## src/rtl/noc_traffic_gen.sv

```systemverilog
// Multi-channel valid/ready packet source with LFSR, incrementing or fixed data,
// programmable inter-packet gap, packet count and busy/done status.
module noc_traffic_gen #(
    parameter int                WIDTH   = 11,
    parameter int                NUM_CH  = 2,
    parameter logic [15:0]       SEED    = 16'hACE1,
    parameter logic [WIDTH-1:0]  PATTERN = 11'h2AA
) (
    input  logic                    clk,
    input  logic                    reset,
    input  logic                    start,
    input  logic [1:0]              mode,
    input  logic [7:0]              gap,
    input  logic [15:0]             count,
    output logic [NUM_CH-1:0]       out_valid,
    input  logic [NUM_CH-1:0]       out_ready,
    output logic [NUM_CH*WIDTH-1:0] out_data,
    output logic                    busy,
    output logic                    done
);

    typedef enum logic [1:0] {
        S_IDLE,
        S_SEND,
        S_GAP,
        S_DONE
    } state_t;

    logic [1:0]        r_mode;
    logic [7:0]        r_gap;
    logic [15:0]       r_count;
    logic              r_done;
    logic              w_start_ok;
    logic [NUM_CH-1:0] w_active;
    logic [NUM_CH-1:0] w_is_done;

    assign busy       = |w_active;
    assign done       = r_done;
    assign w_start_ok = start && !busy;

    // Configuration is captured only on an accepted start.
    always_ff @(posedge clk or posedge reset) begin
        if (reset) begin
            r_mode  <= 2'd0;
            r_gap   <= 8'd0;
            r_count <= 16'd0;
        end else if (w_start_ok) begin
            r_mode  <= mode;
            r_gap   <= gap;
            r_count <= count;
        end
    end

    always_ff @(posedge clk or posedge reset) begin
        if (reset) begin
            r_done <= 1'b0;
        end else if (w_start_ok) begin
            r_done <= 1'b0;
        end else if ((&w_is_done) && (r_count != 16'd0)) begin
            r_done <= 1'b1;
        end
    end

    for (genvar c = 0; c < NUM_CH; c++) begin : g_ch
        localparam logic [15:0] SEED_X = SEED ^ 16'(c);
        localparam logic [15:0] SEED_C = (SEED_X == 16'd0) ? 16'd1 : SEED_X;

        state_t           r_state;
        state_t           w_state_nxt;
        logic [15:0]      r_lfsr;
        logic [15:0]      w_lfsr_nxt;
        logic [15:0]      r_sent;
        logic [15:0]      w_sent_inc;
        logic [WIDTH-1:0] r_seq;
        logic [WIDTH-1:0] w_value;
        logic [7:0]       r_gap_cnt;
        logic             w_hs;

        assign w_hs       = (r_state == S_SEND) && out_ready[c];
        assign w_sent_inc = r_sent + 16'd1;
        assign w_lfsr_nxt = r_lfsr[0] ? ((r_lfsr >> 1) ^ 16'hB400) : (r_lfsr >> 1);

        always_comb begin
            w_state_nxt = r_state;
            if (w_start_ok) begin
                w_state_nxt = S_SEND;
            end else begin
                case (r_state)
                    S_SEND: begin
                        if (w_hs) begin
                            if ((r_count != 16'd0) && (w_sent_inc == r_count)) begin
                                w_state_nxt = S_DONE;
                            end else if (r_gap != 8'd0) begin
                                w_state_nxt = S_GAP;
                            end
                        end
                    end
                    S_GAP: begin
                        // Counter is loaded with gap on entry, so leaving at 1 gives exactly gap idle cycles.
                        if (r_gap_cnt <= 8'd1) begin
                            w_state_nxt = S_SEND;
                        end
                    end
                    default: w_state_nxt = r_state;
                endcase
            end
        end

        always_ff @(posedge clk or posedge reset) begin
            if (reset) begin
                r_state   <= S_IDLE;
                r_lfsr    <= SEED_C;
                r_sent    <= 16'd0;
                r_seq     <= '0;
                r_gap_cnt <= 8'd0;
            end else begin
                r_state <= w_state_nxt;
                if (w_start_ok) begin
                    r_sent <= 16'd0;
                    r_seq  <= '0;
                end else if (w_hs) begin
                    r_sent    <= w_sent_inc;
                    r_seq     <= r_seq + 1'b1;
                    r_lfsr    <= w_lfsr_nxt;
                    r_gap_cnt <= r_gap;
                end else if (r_state == S_GAP) begin
                    r_gap_cnt <= r_gap_cnt - 8'd1;
                end
            end
        end

        always_comb begin
            case (r_mode)
                2'd1:    w_value = r_seq;
                2'd2:    w_value = PATTERN;
                default: w_value = r_lfsr[WIDTH-1:0];
            endcase
        end

        // Data is gated by valid so the bus reads zero whenever no packet is offered.
        assign out_valid[c]                 = (r_state == S_SEND);
        assign out_data[c*WIDTH +: WIDTH]   = out_valid[c] ? w_value : '0;
        assign w_active[c]                  = (r_state == S_SEND) || (r_state == S_GAP);
        assign w_is_done[c]                 = (r_state == S_DONE);
    end

endmodule
```

## config.mk

```make
export PLATFORM = ihp-sg13g2
export DESIGN_NAME = noc_traffic_gen
export DESIGN_NICKNAME = d
export VERILOG_FILES = /design/src/rtl/noc_traffic_gen.sv
export SDC_FILE = /design/constraint.sdc
export NUM_CORES = 1
export LEC_CHECK = 0
export ABC_AREA = 0
export BUFFER_PORTS_ARGS = -buffer_cell sg13g2_buf_2
export CAP_MARGIN = 25
export CORE_MARGIN = 22
export CORE_UTILIZATION = 55
export CTS_CLUSTER_DIAMETER = 60
export DETAILED_ROUTE_END_ITERATION = 12
export PLACE_DENSITY = 0.87
export SYNTH_ARGS = -nofsm -noshare
export SYNTH_HDL_FRONTEND = slang
export SYNTH_SLANG_ARGS = --single-unit
```

## constraint.sdc

```tcl
create_clock -name clk -period 2.52 [get_ports clk]
set_input_delay 0.252 -clock clk [delete_from_list [all_inputs] [get_ports clk]]
set_output_delay 0.252 -clock clk [all_outputs]
set_load 0.03 [all_outputs]
```

## ihp-sg13g2_excerpts/config.mk

```make
# From ihp-sg13g2/config.mk (excerpt)
# The design's config.mk overrides what is set with ?=.
export DONT_USE_CELLS += \
sg13g2_lgcp_1 \
sg13g2_sighold \
sg13g2_slgcp_1 \
sg13g2_dfrbp_2
export CORE_MARGIN ?= 17.5
export PLACE_DENSITY ?= 0.65
export MIN_ROUTING_LAYER    ?= Metal2
export MAX_ROUTING_LAYER    ?= Metal5
```

## ihp-sg13g2_excerpts/tech.lef

```lef
# From ihp-sg13g2/lef/sg13g2_tech.lef (excerpt)
LAYER Metal2
  TYPE ROUTING ;
  DIRECTION VERTICAL ;
  PITCH 0.48 ;
  WIDTH 0.20 ;
END Metal2
LAYER Metal3
  TYPE ROUTING ;
  DIRECTION HORIZONTAL ;
  PITCH 0.42 ;
  WIDTH 0.20 ;
END Metal3
LAYER Metal4
  TYPE ROUTING ;
  DIRECTION VERTICAL ;
  PITCH 0.48 ;
  WIDTH 0.20 ;
END Metal4
LAYER Metal5
  TYPE ROUTING ;
  DIRECTION HORIZONTAL ;
  PITCH 0.42 ;
  WIDTH 0.20 ;
END Metal5
# From ihp-sg13g2/lef/sg13g2_stdcell.lef (excerpt)
SITE CoreSite
  CLASS CORE ;
  SIZE 0.48 BY 3.78 ;
END CoreSite
```

## ihp-sg13g2_excerpts/setRC.tcl

```tcl
# From ihp-sg13g2/setRC.tcl (excerpt)
# Resistance in kohm and capacitance in pF, per um of wire. Final timing uses extracted values instead.
set_layer_rc -layer Metal2 -resistance 2.53519E-03 -capacitance 1.69121E-04
set_layer_rc -layer Metal3 -resistance 1.54329E-03 -capacitance 1.82832E-04
set_layer_rc -layer Metal4 -resistance 6.31424E-04 -capacitance 1.66454E-04
set_layer_rc -layer Metal5 -resistance 6.84051E-04 -capacitance 8.57431E-05
set_wire_rc -signal -resistance 2.07259E-03 -capacitance 1.73072E-04
set_wire_rc -clock -resistance 2.48603E-03 -capacitance 1.44812E-04
```

## ihp-sg13g2_excerpts/cells.lib

```liberty
/* Parts of the Liberty data used for synthesis and timing (excerpt, values as in the source).
   Cells: for some kinds of gate, the type with the most instances after synthesis of the first run.
   Some cells of the worst setup path after layout of the first run are included. Some of that
   path's arcs have their delay table, in full. The other tables are samples, cut to their first
   index points. Everything else is left out. */
/* ihp-sg13g2/lib/sg13g2_stdcell_typ_1p20V_25C.lib */
library (sg13g2_stdcell_typ_1p20V_25C) {
  delay_model : table_lookup;
  capacitive_load_unit (1,pf);
  leakage_power_unit : "1pW";
  time_unit : "1ns";
  voltage_unit : "1V";
  nom_temperature : 25;
  nom_voltage : 1.2;
  operating_conditions (sg13g2_stdcell_typ_1p20V_25C) {
    process : 1;
    temperature : 25;
    voltage : 1.2;
  }
  power_lut_template (POWER_7x7ds1) {
    variable_1 : input_transition_time;
    variable_2 : total_output_net_capacitance;
  }
  lu_table_template (TIMING_DELAY_7x7ds1) {
    variable_1 : input_net_transition;
    variable_2 : total_output_net_capacitance;
  }
  power_lut_template (passive_POWER_7x1ds1) {
    variable_1 : input_transition_time;
  }
  cell (sg13g2_buf_1) {
    area : 7.2576;
    cell_leakage_power : 110.317;
    pin (X) {
      direction : "output";
      function : "A";
      max_capacitance : 0.3;
    }
    pin (A) {
      direction : "input";
      capacitance : 0.00226339;
    }
  }
  cell (sg13g2_dfrbpq_1) {
    area : 48.9888;
    cell_leakage_power : 510.516;
    pin (Q) {
      direction : "output";
      function : "IQ";
      max_capacitance : 0.3;
    }
    pin (CLK) {
      direction : "input";
      capacitance : 0.00276968;
      internal_power () {
        rise_power (passive_POWER_7x1ds1) {
          index_1 ("0.0186, 0.0966, 0.174");
          values ( \
            "0.0110468, 0.0106605, 0.0106869" \
          );
        }
      }
    }
    pin (D) {
      direction : "input";
      capacitance : 0.00141962;
    }
    pin (RESET_B) {
      direction : "input";
      capacitance : 0.00508666;
    }
    ff (IQ,IQN) {
      clear : "RESET_B'";
      clocked_on : "CLK";
      next_state : "D";
    }
  }
  cell (sg13g2_nand2_1) {
    area : 7.2576;
    cell_leakage_power : 81.2456;
    pin (Y) {
      direction : "output";
      function : "!(A*B)";
      max_capacitance : 0.3;
    }
    pin (A) {
      direction : "input";
      capacitance : 0.00288593;
    }
    pin (B) {
      direction : "input";
      capacitance : 0.00297812;
    }
  }
  cell (sg13g2_nand4_1) {
    area : 10.8864;
    pin (Y) {
      direction : "output";
      function : "!(A*B*C*D)";
      max_capacitance : 0.3;
      timing () {
        related_pin : "B";
        timing_sense : negative_unate;
        timing_type : combinational;
        cell_fall (TIMING_DELAY_7x7ds1) {
          index_1 ("0.0186, 0.0966, 0.174, 0.3294, 0.6408, 1.263, 2.5074");
          index_2 ("0.001, 0.0234, 0.039, 0.0648, 0.108, 0.18, 0.3");
          values ( \
            "0.0712232, 0.249198, 0.371532, 0.573904, 0.912287, 1.4768, 2.41725", \
            "0.0971045, 0.281225, 0.404159, 0.607289, 0.945852, 1.51009, 2.45048", \
            "0.115536, 0.311595, 0.435433, 0.638403, 0.97753, 1.54208, 2.48256", \
            "0.142168, 0.366828, 0.495835, 0.701153, 1.0408, 1.60588, 2.54714", \
            "0.179651, 0.458491, 0.602686, 0.821321, 1.16821, 1.73442, 2.67545", \
            "0.235331, 0.597597, 0.774187, 1.02576, 1.4034, 1.98936, 2.93715", \
            "0.322433, 0.80121, 1.02814, 1.34115, 1.78887, 2.44142, 3.4374" \
          );
        }
      }
    }
    pin (A) {
      direction : "input";
      capacitance : 0.00287103;
    }
    pin (B) {
      direction : "input";
      capacitance : 0.00301034;
    }
    pin (C) {
      direction : "input";
      capacitance : 0.00302907;
    }
    pin (D) {
      direction : "input";
      capacitance : 0.00299934;
    }
  }
  cell (sg13g2_nor2_1) {
    area : 7.2576;
    cell_leakage_power : 82.9235;
    pin (Y) {
      direction : "output";
      function : "!(A+B)";
      max_capacitance : 0.3;
    }
    pin (A) {
      direction : "input";
      capacitance : 0.00304068;
    }
    pin (B) {
      direction : "input";
      capacitance : 0.00291906;
    }
  }
  cell (sg13g2_nor4_2) {
    area : 21.7728;
    pin (Y) {
      direction : "output";
      function : "!(A+B+C+D)";
      max_capacitance : 0.6;
      timing () {
        related_pin : "B";
        timing_sense : negative_unate;
        timing_type : combinational;
        cell_rise (TIMING_DELAY_7x7ds1) {
          index_1 ("0.0186, 0.0966, 0.174, 0.3294, 0.6408, 1.263, 2.5074");
          index_2 ("0.001, 0.0468, 0.078, 0.1296, 0.216, 0.36, 0.6");
          values ( \
            "0.106402, 0.381209, 0.565723, 0.870422, 1.38039, 2.23012, 3.64633", \
            "0.131772, 0.407908, 0.592791, 0.898184, 1.40872, 2.25888, 3.6756", \
            "0.148284, 0.429142, 0.614416, 0.91995, 1.43094, 2.28123, 3.69725", \
            "0.171035, 0.469407, 0.655678, 0.961455, 1.47611, 2.32276, 3.73989", \
            "0.198486, 0.541047, 0.735455, 1.04524, 1.55715, 2.40812, 3.82583", \
            "0.229612, 0.652975, 0.869757, 1.19948, 1.724, 2.5772, 3.99471", \
            "0.283305, 0.82364, 1.08197, 1.45514, 2.02385, 2.90841, 4.33699" \
          );
        }
      }
    }
    pin (A) {
      direction : "input";
      capacitance : 0.00575888;
    }
    pin (B) {
      direction : "input";
      capacitance : 0.00571716;
    }
    pin (C) {
      direction : "input";
      capacitance : 0.00567206;
    }
    pin (D) {
      direction : "input";
      capacitance : 0.00553397;
    }
  }
  cell (sg13g2_o21ai_1) {
    area : 9.072;
    cell_leakage_power : 126.64;
    pin (Y) {
      direction : "output";
      function : "!((A1+A2)*B1)";
      max_capacitance : 0.3;
      internal_power () {
        related_pin : "B1";
        rise_power (POWER_7x7ds1) {
          index_1 ("0.0186, 0.0966");
          index_2 ("0.001, 0.0234, 0.039");
          values ( \
            "0.00172614, 0.00224959, 0.00224182", \
            "0.00156982, 0.00200902, 0.00204874" \
          );
        }
      }
    }
    pin (A1) {
      direction : "input";
      capacitance : 0.00337155;
    }
    pin (A2) {
      direction : "input";
      capacitance : 0.0033406;
    }
    pin (B1) {
      direction : "input";
      capacitance : 0.00320963;
    }
  }
  cell (sg13g2_xnor2_1) {
    area : 14.5152;
    pin (Y) {
      direction : "output";
      function : "!(A^B)";
      max_capacitance : 0.3;
      timing () {
        related_pin : "A";
        timing_sense : non_unate;
        timing_type : combinational;
        cell_rise (TIMING_DELAY_7x7ds1) {
          index_1 ("0.0186, 0.0966, 0.174, 0.3294, 0.6408, 1.263, 2.5074");
          index_2 ("0.001, 0.0234, 0.039, 0.0648, 0.108, 0.18, 0.3");
          values ( \
            "0.0543961, 0.186415, 0.276347, 0.425112, 0.673708, 1.0878, 1.77715", \
            "0.0819378, 0.218583, 0.308879, 0.457737, 0.706543, 1.12047, 1.81123", \
            "0.0990472, 0.246367, 0.337443, 0.486359, 0.735361, 1.15033, 1.8393", \
            "0.12188, 0.295512, 0.392438, 0.544284, 0.793939, 1.20834, 1.89846", \
            "0.150674, 0.374493, 0.486539, 0.652652, 0.911142, 1.32857, 2.01918", \
            "0.186094, 0.487448, 0.627663, 0.825129, 1.11529, 1.55645, 2.25615", \
            "0.232454, 0.638056, 0.827124, 1.08221, 1.43543, 1.94333, 2.70026" \
          );
        }
      }
    }
    pin (A) {
      direction : "input";
      capacitance : 0.00562179;
    }
    pin (B) {
      direction : "input";
      capacitance : 0.00508831;
    }
  }
}
```

## Word level (Yosys, flattened, before mapping)

Cells that the tools add are included.

- Memory bits (writable): 0
- Input bits: 31
- Memories: 0
- Memory bits (read-only): 0
- Flip-flop bits (word level): 133
- Latch bits: 0

- Shift operators: 0
- Muxes and demuxes: 31
- Reductions and logical operators: 26
- Add/sub/neg operators: 6
- Div/mod/pow operators: 0
- Bitwise operators: 3
- Eq/ne operators: 16
- Order comparisons: 2
- $mul: 0

Operators by type and width:

| cell | count |
|---|---|
| $mux W16 | 6 |
| $mux W11 | 6 |
| $pmux W11 S2 | 2 |
| $add A16 B1 Y16 const B | 2 |
| $eq A16 B16 Y1 | 2 |
| $mux W8 | 4 |
| $add A11 B1 Y11 const B | 2 |
| $mux W2 | 9 |
| $le A8 B1 Y1 const B | 2 |
| $reduce_bool A16 Y1 | 1 |
| $sub A8 B1 Y8 const B | 2 |
| $eq A2 B2 Y1 const B | 5 |
| $reduce_and A2 Y1 | 5 |
| $reduce_bool A2 Y1 | 5 |
| $ne A4 B1 Y1 const B | 2 |
| $not A3 Y4 | 2 |
| $pmux W2 S2 | 2 |
| $reduce_and A4 Y1 | 2 |
| $reduce_bool A8 Y1 | 1 |
| $eq A2 B1 Y1 const B | 3 |
| $logic_and A1 B1 Y1 | 6 |
| $ne A3 B1 Y1 const B | 2 |
| $ne A3 B3 Y1 const B | 2 |
| $reduce_bool A3 Y1 | 2 |
| other kinds (5) | 7 |

## Longest topological paths before layout

Gate-level depths: netlist of the first run.

- Depth after elaboration: 7
- Gate-level depth with buffers: 10

## Worst setup path before layout of the first run

Ideal clock, no wire load.

- Kind: flip-flop to flip-flop
- Start point: register g_ch[1].r_sent[4]
- End point: register g_ch[1].r_state[0]
- Arrival: 1.264 ns
- Library setup time: 0.129 ns
- Cell stages (with the launch flop): 9
- Setup slack: 1.127 ns
- Clock period less this slack: 1.393 ns
- Cells stage by stage: dfrbpq_1 buf_16 nand4_1 buf_4 nor4_2 and3_1 xnor2_1 nand4_1 o21ai_1

- Word-level cells in the longest chain between the ends: 7
- Elaborated cells between the ends (all ways): 9
- Those cells by class: add/sub: 1; eq/ne: 2; mux: 4; reduce/logical: 2

RTL lines:

| element | line | text |
|---|---|---|
| start, declared | 72 | `logic [15:0] r_sent;` |
| start signal, assigned | 122 | `r_sent <= w_sent_inc;` |
| $add A16 B1 Y16 * | 80 | `assign w_sent_inc = r_sent + 16'd1;` |
| $eq A16 B16 Y1 * | 91 | `if ((r_count != 16'd0) && (w_sent_inc == r_count)) begin` |
| $logic_and A1 B1 Y1 * | 91 |  |
| $mux W2 | 91 |  |
| $mux W2 | 90 | `if (w_hs) begin` |
| $pmux W2 S2 | 88 | `case (r_state)` |
| $mux W2 | 85 | `if (w_start_ok) begin` |
| end signal, assigned | 117 | `r_state <= w_state_nxt;` |
| end, declared | 68 | `state_t r_state;` |

Mark *: on every way between the ends. The rest lies on a longest branch, timed or not. The select of a mux whose other input is x is not followed.
A chain may end at the register's enable or synchronous reset.

## Worst setup path after layout of the first run

- Start point: register g_ch[1].r_sent[3]
- End point: register g_ch[1].r_state[0]

Same word-level chain as after synthesis.

## Cells and area after synthesis of the first run, for the excerpt's cell types

Cells by type:

| cell type | count | area (µm²) |
|---|---|---|
| dfrbpq_1 | 133 | 6515.5 |
| o21ai_1 | 100 | 907.2 |
| nor2_1 | 77 | 558.8 |
| nand2_1 | 72 | 522.5 |
| buf_1 | 57 | 413.7 |
| xnor2_1 | 43 | 624.2 |
| nand4_1 | 16 | 174.2 |
| nor4_2 | 4 | 87.1 |
| other types (26) | 366 | 4301.3 |
| all cells | 868 | 14104.5 |

## Worst setup path after layout of the first run, arc by arc

With extracted wires. A load is pins plus wire; the timer also models wire resistance, so a delay can differ from the table's value at that load.

- Kind: flip-flop to flip-flop
- Launch clock arrival: 0.3645 ns

Arcs:

| cell type | arc | edge in and out | input wire delay (ns) | input transition (ns) | fanout | output load (pF) | arc delay (ns) | arrival at the output (ns) |
|---|---|---|---|---|---|---|---|---|
| dfrbpq_1 | CLK->Q | rise->rise | 0.0000 | 0.0253 | 8 | 0.0359 | 0.2594 | 0.6239 |
| nand4_1 | A->Y | rise->fall | 0.0003 | 0.1508 | 8 | 0.0414 | 0.4350 | 1.0592 |
| nor4_2 | B->Y | fall->rise | 0.0009 | 0.4707 | 8 | 0.0350 | 0.4197 | 1.4798 |
| and3_1 | C->X | rise->rise | 0.0003 | 0.3696 | 2 | 0.0130 | 0.2340 | 1.7141 |
| xnor2_1 | A->Y | rise->rise | 0.0001 | 0.0737 | 2 | 0.0091 | 0.1226 | 1.8368 |
| nand4_1 | B->Y | rise->fall | 0.0000 | 0.1089 | 1 | 0.0046 | 0.1295 | 1.9663 |
| o21ai_1 | A2->Y | fall->rise | 0.0000 | 0.0963 | 1 | 0.0016 | 0.0922 | 2.0585 |

- Arrival: 2.0585 ns
- Data required time: 2.7537 ns
- Setup slack: 0.6952 ns

==> results.md, run 1 <==
* Max stage delay cell, worst path: nand4_1
* Flops & latches, synth at 133
* Synth area leaders: dfrbpq_1 (46%), mux2_1 (6.6%), o21ai_1 (6.4%)
* Final hold violation count at 0
* Clock Skew at 0.00539 ns
* Hold Path Origin: mode[1]
* Post-route design area at 15800 um^2
* Slew HR at 81.2%
* Clock-pin slew on the worst setup and hold paths at 0.03 ns
* Multi-input gate area at 6540 um^2
* Max Fclk at 548 MHz
* Worst min-delay path class: in -> reg
* RSZ-0062 raised after global routing: no
* CP Max Fanout at 8
* Synth cell types at 34
* Post-synthesis sequential area ratio at 46.2%
* Crit start category: register
* FF-to-FF End: g_ch[1].r_state[0]
* YS warnings at 1
* Reg2Reg Launch Point: g_ch[1].r_sent[3]
* Post-Syn Instances at 868
* Sequential cell area at 6520 um^2
* Vias at 6620
* Hold path cells at 3
* Skew-Pair Late Insertion Delay at 0.37 ns
* Port Buffers at 56
* FF-to-FF path depth at 6
* Layout Nets at 997
* Most frequent cells in the layout: dfrbpq_1 (133), o21ai_1 (100), nor2_1 (77)
* Largest stage delay on the critical path at 0.44 ns
* Largest net degree at the start of global routing at 17
* Placed wire-length estimate at 18.7 mm
* Core area at 25400 um^2
* Post-Syn Area per Cell at 16.3 um^2
* Total CTS buffers at 49
* Commonest non-fill, non-tap cell in the layout: dfrbpq_1
* Resized cells post-CTS at 0
* Final Slew Violations at 0
* Vias in the first global route at 6354
* Wirelength, routed at 26.7 mm
* DR WL Metal3 at 10.3 mm
* CTS root buffer: buf_8
* Tot GR Track Use at 8.56%
* Hold EP: r_mode[1]
* DRC viols at 0
* P&R area growth vs syn at 12.1%
* Antenna diode count at 0
* R2R setup slack at 0.70 ns
* WL Metal2 at 14.8 mm
* Max rail drop VDD at 0.0108 V
* Synth area leader: dfrbpq_1
* Tap cell count at 0
* Syn Nets at 899
* H-tree levels at 5
* Starting Density at 55.6%
* Top FF cell, synth: dfrbpq_1
* Hold WS at 0.0491 ns
* Hold buffer count at cts at 0
* Sink Count at 133
* Drt first pass iters at 5
* Metal4 WL at 1.63 mm
* Routability cong. at 0.476
* Design Power at 0.00932 W
* Setup bufs post-CTS at 0
* Violated checks: max-fanout violations
* Initial antenna violation count at 0
* Status: finished with violations
* Setup total negative slack at 0 ns
* Worst-path cell chain: nand4_1 > nor4_2 > and3_1 > xnor2_1 > nand4_1 > o21ai_1
* CP Capture Type: register
* Die Height at 204 um
* Final setup violation count at 0
* WL/cell at 27.6 um
* WS Path Type: reg -> reg
* Period minus WS final at 1.82 ns
* Via density at 6.83
* Chip Width at 204 um
* Post-DP Area at 14300 um^2
* I/O pins at 57
* CP dominant cell by count: nand4_1
* Req. time, crit path at 2.75 ns
* ANT nets after route at 0
* Max-fanout violation count at 1
* WP data arrival at 2.06 ns
* CTS tree: built
* Global-route wire length before repair at 42.2 mm
* Crit share post-route at 72.4%
* Clock buffer depth at 3
* Row count at 42
* Grt ovf at 0
* Die area at 41700 um^2
* Synth Cell Area at 14100 um^2
* Max-Cap Viols at 0
* Share of the synthesized area in the top cell type at 46.2%
* Worst Tran Pin Value at 0.471 ns
* Iteration-0 DRC Markers at 424
* Share of layout cells above drive strength 1 at 12.1%
* Final-layout fill cell count at 1194
* Leak pwr at 716 nW
* Power per Cell Area at 589 nW/um^2
-- stage by stage --
step / util, % / setup WS [ns] / std cells
floorplan: - / 0.898 / 868
global placement: 56.3 / 0.807 / 915
detailed placement: 56.3 / 0.758 / 915
CTS: 62.3 / 0.733 / 969
global route: 62.3 / 0.541 / 969
finish: 62.3 / 0.695 / 969
-- state kept, by name, summed over array words and instances (netlist names) --
signal and cells:
g_ch.r_lfsr 32, g_ch.r_sent 32, g_ch.r_seq 22, g_ch.r_gap_cnt 16
r_count 16, r_gap 8, g_ch.r_state 4, r_mode 2
done 1
-- metal layers --
layer   global-route usage (%)  part of all wire [%]
Metal5                       0                 0.056
Metal4                   0.372                   6.1
Metal3                    11.8                    39
Metal2                    23.4                    55
-- worst max-delay path, delay by kind of cell (launching register included) --
kind            cells  cell delay [ns]
simple gates        4             1.22
flops               1             0.26
xor+xnor            1             0.12
compound gates      1             0.09
-- final cells by class --
cell class / instances / area share (%)
clock inverters: 5 / 0.172
flip-flops and latches: 133 / 41.2
inverters: 34 / 1.20
multi-input cells: 619 / 41.3
repair buffers: 129 / 6.59
clock buffers: 49 / 9.51
-- where the power goes --
group	internal [W]	switching, W	total [W]
sequential	0.00381	0.000553	0.00436
combinational	0.00104	0.00125	0.00229
clock	0.00188	0.000782	0.00267
total	0.00673	0.00259	0.00932
-- Yosys cell counts, types with 22 or more instances --
cell type	count
inv_1	32
nand3_1	36
a21oi_1	43
dfrbpq_1	133
nor2_1	77
xor2_1	24
nand2_1	72
mux2_1	51
o21ai_1	100
buf_1	57
xnor2_1	43
nand2b_1	22
-- cell families (layout without fill, tap and decap cells) --
| family | Yosys count | count (layout) | share of synthesized area [%] |
|---|---|---|---|
| buf+inv | 116 | 217 | 7.47 |
| flops | 133 | 133 | 46.2 |
| compound gates | 184 | 184 | 12.8 |
| xor+xnor | 67 | 67 | 6.90 |
| simple gates | 316 | 316 | 19.9 |
| mux | 52 | 52 | 6.70 |
-- worst max-delay path by stage --
stage	start	cells after the start	slack (ns)	endpoint
after CTS	g_ch[1].r_sent[3]	6	0.73	g_ch[1].r_state[0]
after detailed placement	g_ch[1].r_sent[3]	6	0.76	g_ch[1].r_state[1]
after floorplan	reset	1	0.90	done
after global routing	g_ch[1].r_sent[3]	6	0.54	g_ch[1].r_state[1]
after global placement	g_ch[1].r_sent[3]	6	0.81	g_ch[1].r_state[0]
final	g_ch[1].r_sent[3]	6	0.70	g_ch[1].r_state[0]
Power figures use the tool's default switching activity.
==> run 2: changes to the inputs <==
--- a/config.mk
+++ b/config.mk
@@ -5,14 +5,14 @@
 export SDC_FILE = /design/constraint.sdc
 export NUM_CORES = 1
 export LEC_CHECK = 0
-export ABC_AREA = 0
+export ABC_AREA = 1
 export BUFFER_PORTS_ARGS = -buffer_cell sg13g2_buf_2
 export CAP_MARGIN = 25
 export CORE_MARGIN = 22
-export CORE_UTILIZATION = 55
+export CORE_UTILIZATION = 60
 export CTS_CLUSTER_DIAMETER = 60
 export DETAILED_ROUTE_END_ITERATION = 12
-export PLACE_DENSITY = 0.87
+export PLACE_DENSITY = 0.9
 export SYNTH_ARGS = -nofsm -noshare
 export SYNTH_HDL_FRONTEND = slang
 export SYNTH_SLANG_ARGS = --single-unit
==> constraint.sdc (replaced) <==
create_clock -name clk -period 1.88 [get_ports clk]
set_input_delay 0.188 -clock clk [delete_from_list [all_inputs] [get_ports clk]]
set_output_delay 0.188 -clock clk [all_outputs]
set_load 0.03 [all_outputs]
==> run 2 against run 1 <==
- the run ends with max-fanout violations, negative setup slack unresolved
- flip-flop and latch count is the same
- worst hold slack lost 0.024 ns
- combinational power increased by 37%
- core utilization up 15 points
- sequential power up 29%
- sequential share of layout area up 0.45 points
- critical endpoint is now g_ch[0].r_state[0]
- largest power group unchanged
- highest routed layer unchanged
==> results.md, run 2 <==
* Status: finished with violations
* Violated checks: max-fanout violations, negative setup slack
* Final WS setup at -0.178 ns (-0.873 ns)
* Design Power at 0.0123 W (+32%)
* Max Fclk at 486 MHz (-11%)
* Worst min-delay path class: in -> reg
* CTS root buffer: buf_8
* Initial antenna violation count at 0 (unchanged)
* Pre-CTS WS at -0.0480 ns (-0.806 ns)
* Total CTS buffers at 49 (unchanged)
* Antenna diode count at 0 (unchanged)
* Crit share post-route at 109% (+37 points)
* Max-fanout violation count at 1 (unchanged)
* Post-synthesis sequential area ratio at 52.2% (+6.0 points)
* CP Depth at 17 (+11)
* Switching share of total power at 28.8% (+1.1 points)
* Final hold violation count at 0 (unchanged)
* ANT nets after route at 0 (unchanged)
* Largest registers: g_ch.r_lfsr x32, g_ch.r_sent x32, g_ch.r_seq x22
* WS Path Type: reg -> reg
* Final Slew Violations at 0 (unchanged)
* Synth area leader: dfrbpq_1
* Flops & latches, synth at 133 (unchanged)
* WL Metal2 at 14.0 mm (-5.3%)
* Post-Syn Instances at 813 (-6.3%)
* Leak pwr at 424 nW (-41%)
* Clock buffer depth at 3 (unchanged)
* Layout Nets at 1064 (+6.7%)
* Starting Density at 61.9% (+6.4 points)
* Max stage delay cell, worst path: dfrbpq_1
* Clock share of power at 28.9% (+0.3 points)
* WL/cell at 27.7 um (+0.33%)
* Skew-Pair Late Insertion Delay at 0.37 ns (about the same)
* Logic pwr share at 25.4% (+0.8 points)
* Clock Skew at 0.00556 ns (+0.000168 ns)
* Max-Cap Viols at 0 (unchanged)
* RSZ-0062 raised after global routing: yes
* Top FF cell, synth: dfrbpq_1
* Wirelength, routed at 28.7 mm (+7.3%)
* Tap cell count at 0 (unchanged)
* Port Buffers at 56 (unchanged)
* Req. time, crit path at 2.12 ns (-0.63 ns)
* Vias in the first global route at 6588 (+3.7%)
* Most frequent cells in the layout: nand2_1 (129), dfrbpq_1 (129), buf_1 (108)
* Largest stage delay on the critical path at 0.21 ns (-0.23 ns)
* Routability cong. at 0.540 (+13%)
* Global-route wire length before repair at 43.7 mm (+3.5%)
* Post-synth top cells: nand2_1 (143), dfrbpq_1 (133), inv_1 (94), o21ai_1 (93), nor2_1 (78)
* Clock-pin slew on the worst setup and hold paths at 0.02 ns (about the same)
* Period minus WS final at 2.06 ns (+0.233 ns)
* H-tree levels at 5 (unchanged)
* Hold path cells at 2 (-1)
* Largest net degree at the start of global routing at 17 (unchanged)
* Sink Count at 133 (unchanged)
* Die area at 35400 um^2 (-15%)
* Family with the most delay on the worst path: simple AND/OR/NAND/NOR gates
* CTS tree: built
* Psw at 0.00355 W (+37%)
* Max rail drop VDD at 0.0107 V (-1.6%)
* Via density at 6.69 (-2.1%)
* Crit start category: register
* Vias at 6927 (+4.6%)
* Synth area leaders: dfrbpq_1 (52%), nand2_1 (8.3%), o21ai_1 (6.8%)
* Final setup violation count at 4 (+4)
* WP data arrival at 2.30 ns (+0.24 ns)
* Syn Nets at 844 (-6.1%)
* Metal4 WL at 3.27 mm (+100%)
* Buf/Inv on CP at 4 (+4)
* Core area at 20100 um^2 (-21%)
* FF-to-FF path depth at 17 (+11)
* Tot GR Track Use at 10.4% (+1.9 points)
* Share of layout cells above drive strength 1 at 15.3% (+3.3 points)
* Non-filler instance count after layout at 1036 (+6.9%)
* Synth cell types at 27 (-21%)
* Count leader, synth: nand2_1
* CP dominant cell by count: nand2_2
* Die Height at 188 um (-7.8%)
* YS warnings at 1 (unchanged)
* Placed cell count at 913 (-0.22%)
* Worst Tran Pin Value at 0.251 ns (-0.219 ns)
* DR WL Metal3 at 11.3 mm (+9.2%)
* Chip Width at 188 um (-7.8%)
* Grt ovf at 0 (unchanged)
* CP Max Fanout at 3 (-5)
* Placed wire-length estimate at 17.6 mm (-5.9%)
* Final-layout fill cell count at 700 (-41%)
* Post-Syn Area per Cell at 15.3 um^2 (-5.6%)
* Internal at 0.00877 W (+30%)
* Share of the synthesized area in the top cell type at 52.2% (+6.0 points)
* CP Capture Type: register
* Seq pwr share at 45.7% (-1.1 points)
* P&R area growth vs syn at 25.5%
* Slew HR at 90.0% (+8.8 points)
* Power per Cell Area at 787 nW/um^2 (+34%)
* Drt first pass iters at 5 (unchanged)
* DRC viols at 0 (unchanged)
* Synth Cell Area at 12500 um^2 (-12%)
* Iteration-0 DRC Markers at 656 (+55%)
* Post-DP Area at 13300 um^2 (-6.9%)
* Row count at 37 (-12%)
* Post-route design area at 15700 um^2 (-0.98%)
* I/O pins at 57 (unchanged)
* Worst-path cell chain: inv_2 > nor3_2 > nand4_1 > nor3_2 > nand4_1 > buf_2 > buf_1 > nor3_1 > nand3_1 > nand3_1 > nand2_1 > nand3_1 > buf_4 > nand2_2 > nand2_2 > nand2_2 > nand2_2
-- run 2: final cells by class --
class	instances	area [um^2]	share of cell area (%)
flip-flops and latches	133	6520	41.7
clock inverters	5	27.2	0.174
inverters	95	526	3.36
repair buffers	202	1850	11.8
multi-input cells	552	5230	33.4
clock buffers	49	1500	9.60
-- run 2: through the flow --
step | hold WS, ns | utilization [%] | TNS [ns]
2_1_floorplan | 0.258 | - | 0
3_5_place_dp | 0.277 | 66.0 | -0.124
3_3_place_gp | 0.262 | 66.0 | 0
5_1_grt | 0.00683 | 77.8 | -1.09
6_report | 0.0250 | 77.8 | -0.520
4_1_cts | 0.00140 | 76.3 | -0.0192
-- run 2: final timing paths --
| path | from | endpoint | slack [ns] |
|---|---|---|---|
| setup / recovery | g_ch[0].r_sent[2] | g_ch[0].r_state[0] | -0.18 |
| min in group asynchronous | reset | g_ch[1].r_seq[2] | 0.10 |
| setup reg to reg | g_ch[0].r_sent[2] | g_ch[0].r_state[0] | -0.18 |
| hold / removal | count[6] | r_count[6] | 0.02 |
| max in group asynchronous | reset | g_ch[0].r_seq[6] | 1.22 |
| hold reg to reg | g_ch[0].r_lfsr[1] | g_ch[0].r_lfsr[0] | 0.28 |
-- run 2: repair_timing --
item	in CTS	in global routing
pin swaps	13	18
hold endpoints to repair	17	6
hold buffers	17	6
gates resized for setup	14	15
setup buffers	29	22
endpoints found under the setup margin	4	6
-- run 2: logic make-up (layout without fill, tap and decap cells) --
logic type / count (synthesis) / count (layout) / share of synthesized area [%]
flip-flops: 133 / 133 / 52.2
AND/OR/NAND/NOR: 337 / 337 / 22.0
AO/OA/AOI/OAI: 153 / 153 / 11.9
XOR/XNOR: 49 / 49 / 5.70
buffers and inverters: 128 / 351 / 6.27
multiplexers: 13 / 13 / 1.89
-- run 2: power groups by stage --
stage / Sequential (W) / Clock (W) / Combinational (W)
after floorplan: 0.00545 / 0 / 0.00208
after global placement: 0.00559 / 0 / 0.00269
after detailed placement: 0.00561 / 0 / 0.00281
after CTS: 0.00560 / 0.00357 / 0.00294
after global routing: 0.00570 / 0.00371 / 0.00342
final: 0.00563 / 0.00356 / 0.00313
-- run 2: layer usage --
layer,vias to the layer above,share of wire [%],track usage (%)
Metal1,3237,-,-
Metal2,3187,49,27.3
Metal3,482,39,15.0
Metal4,21,11,0.954
Metal5,-,0.45,0
==> run 3: changes to the inputs <==
--- a/config.mk
+++ b/config.mk
@@ -13,6 +13,7 @@
 export CTS_CLUSTER_DIAMETER = 60
 export DETAILED_ROUTE_END_ITERATION = 12
 export PLACE_DENSITY = 0.9
+export REMOVE_ABC_BUFFERS = 1
 export SYNTH_ARGS = -nofsm -noshare
 export SYNTH_HDL_FRONTEND = slang
 export SYNTH_SLANG_ARGS = --single-unit
==> run 3 against run 2 <==
- the flow still finishes with violations (max-fanout violations, negative setup slack)
- clock skew is 0.00054 ns higher
- maximum frequency rose by 5.9%
- sequential power about the same
- cell area shrank 1.7%
- largest power group unchanged
- register-to-register slack improved by 0.11 ns
- clock power up 1%
- clock-buffer cell count stayed put
- worst hold slack got worse by 0.0080 ns
- flip-flop and latch count stayed put
- die area is the same
==> results.md, run 3 (synthesized netlist as in run 2, its figures left out) <==
* Status: finished with violations
* Violated checks: max-fanout violations, negative setup slack
* Tap cell count at 0 (unchanged)
* Placed wire-length estimate at 17.1 mm (-3.1%)
* Iteration-0 DRC Markers at 517 (-21%)
* CP dominant cell by count: nand2_1
* Vias in the first global route at 6292 (-4.5%)
* CP Max Fanout at 3 (unchanged)
* Worst Tran Pin Value at 0.374 ns (+0.123 ns)
* Chip Width at 188 um (unchanged)
* Max-fanout violation count at 1 (unchanged)
* Core Util, Final at 76.4% (-1.3 points)
* Multi-input gate area at 5250 um^2 (+0.28%)
* Metal2 Usage GRT at 25.7% (-1.6 points)
* Metal3 Resource Use GR at 14.4% (-0.53 points)
* Placed cell count at 915 (+0.22%)
* Final setup violation count at 4 (unchanged)
* Final WS setup at -0.0638 ns (+0.114 ns)
* Port Buffers at 56 (unchanged)
* Max rail drop VDD at 0.0134 V (+25%)
* ANT nets after route at 0 (unchanged)
* Design Power at 0.0122 W (-0.80%)
* Commonest non-fill, non-tap cell in the layout: nand2_1
* Max Fclk at 514 MHz (+5.9%)
* CTS tree: built
* Max-Cap Viols at 0 (unchanged)
* WS Path Type: reg -> reg
* Total CTS buffers at 49 (unchanged)
* Die area at 35400 um^2 (unchanged)
* Vias at 6476 (-6.5%)
* Final hold violation count at 0 (unchanged)
* WL/cell at 26.0 um (-6.0%)
* CTS root buffer: buf_8
* Power per Cell Area at 794 nW/um^2 (+0.93%)
* Drt first pass iters at 5 (unchanged)
* Die Height at 188 um (unchanged)
* Row count at 37 (unchanged)
* Worst-path cell chain: inv_2 > nor3_2 > nand4_1 > nor3_2 > nand4_1 > nor2_2 > nand2_1 > nand2_1 > nand2_1 > nand2_1 > nand2_1 > nor2_2 > nand3_1 > nand2_2 > nand2_2 > nand2_2 > nand2_2
* Largest stage delay on the critical path at 0.19 ns (-0.02 ns)
* Final-layout fill cell count at 745 (+6.4%)
* Wirelength, routed at 26.2 mm (-8.6%)
* Non-filler instance count after layout at 1007 (-2.8%)
* Leak pwr at 432 nW (+2.0%)
* Crit start category: register
* Sequential cell area at 6520 um^2 (unchanged)
* Final Slew Violations at 0 (unchanged)
* Sink Count at 133 (unchanged)
* Global-route wire length before repair at 41.3 mm (-5.4%)
* Crit share post-route at 103% (-6.1 points)
* Layout Nets at 1035 (-2.7%)
* P&R area growth vs syn at 23.4%
* Routability cong. at 0.509 (-5.6%)
* Grt ovf at 0 (unchanged)
* Share of layout cells above drive strength 1 at 15.3% (-0.055 points)
* Most frequent cells in the layout: nand2_1 (137), dfrbpq_1 (129), inv_1 (95)
* Largest net degree at the start of global routing at 17 (unchanged)
* Req. time, crit path at 2.12 ns (about the same)
* CP Capture Type: register
* Initial antenna violation count at 0 (unchanged)
* Clock Skew at 0.00610 ns (+0.000541 ns)
* Tot GR Track Use at 9.82% (-0.60 points)
* RSZ-0062 raised after global routing: yes
* Largest registers: g_ch.r_lfsr x32, g_ch.r_sent x32, g_ch.r_seq x22
* I/O pins at 57 (unchanged)
* Setup total negative slack at -0.226 ns (+0.294 ns)
* GR Util Metal4 at 0.464% (-0.49 points)
* Starting Density at 61.9% (unchanged)
* Period minus WS final at 1.94 ns (-0.114 ns)
* Slew HR at 85.1% (-4.9 points)
* Clock buffer depth at 3 (unchanged)
* Most Crowded Layer GR: Metal2
* Clock-pin slew on the worst setup and hold paths at 0.03 ns (about the same)
* Worst min-delay path class: in -> reg
* Antenna diode count at 0 (unchanged)
* Via density at 6.43 (-3.8%)
* Max stage delay cell, worst path: dfrbpq_2
* DRC viols at 0 (unchanged)
* H-tree levels at 5 (unchanged)
* Core area at 20100 um^2 (unchanged)
* WP data arrival at 2.19 ns (-0.11 ns)
* Skew-Pair Late Insertion Delay at 0.36 ns (about the same)
==> run 3: changes by cell type in the layout (fill, tap and decap cells not counted), moves of 3 or more <==
cell / change
buf_1: -20
buf_4: -5
nor3_1: -4
nor2_2: +3
dlygate4sd3_1: -4
nor2_1: -3
nand2_1: +8
nor3_2: +4
nand2_2: -8
==> run 3: power by group <==
part           internal [W]  switching [W]
logic               0.00111        0.00189
registers           0.00511       0.000504
clock network       0.00253        0.00108
total               0.00875        0.00348
==> run 3: per-stage QoR <==
step	hold WS (ns)	instance area, um^2	worst slack [ns]
after global placement	0.265	13300	0.0700
after detailed placement	0.267	13300	-0.0959
after floorplan	0.258	12200	-1.39
after CTS	0.00147	15300	0.000299
final	0.0170	15400	-0.0638
after global routing	0.000141	15400	-0.223
==> run 3: path summary, 6_finish.rpt <==
check | start | to | slack, ns | cells past startpoint
min | mode[1] | r_mode[1] | 0.02 | 2
max | g_ch[1].r_sent[2] | g_ch[1].r_state[0] | -0.06 | 17
max in group asynchronous | reset | g_ch[1].r_gap_cnt[4] | 1.16 | 5
min reg2reg | g_ch[0].r_lfsr[1] | g_ch[0].r_lfsr[0] | 0.28 | 1
max reg2reg | g_ch[1].r_sent[2] | g_ch[1].r_state[0] | -0.06 | 17
min in group asynchronous | reset | g_ch[0].r_seq[2] | 0.08 | 2
==> run 3: worst max-delay path: cells and delay by family, from the launching register on <==
family	cells	cell delay [ns]
buf+inv	1	0.04
flops	1	0.19
simple gates	16	1.59
==> run 3: layout make-up <==
type | instances | area share [%]
clock buffer | 49 | 9.77
clock inverter | 5 | 0.177
sequential | 133 | 42.4
inverter | 95 | 3.42
timing repair buffer | 173 | 10.1
multi-input combinational | 552 | 34.1
==> run 3: timing repair <==
action                                  in CTS  in global routing
pin swaps                                    7                 12
hold buffers                                16                  3
endpoints found under the setup margin       2                 18
resized for setup                            6                 21
endpoints found under the hold margin       16                  3
setup buffers                               17                  6
==> run 3: per-layer routing <==
metal / part of all wire [%] / routed length (um)
Metal5: 0.011 / 3
Metal4: 7.8 / 2030
Metal3: 41 / 10700
Metal2: 51 / 13500
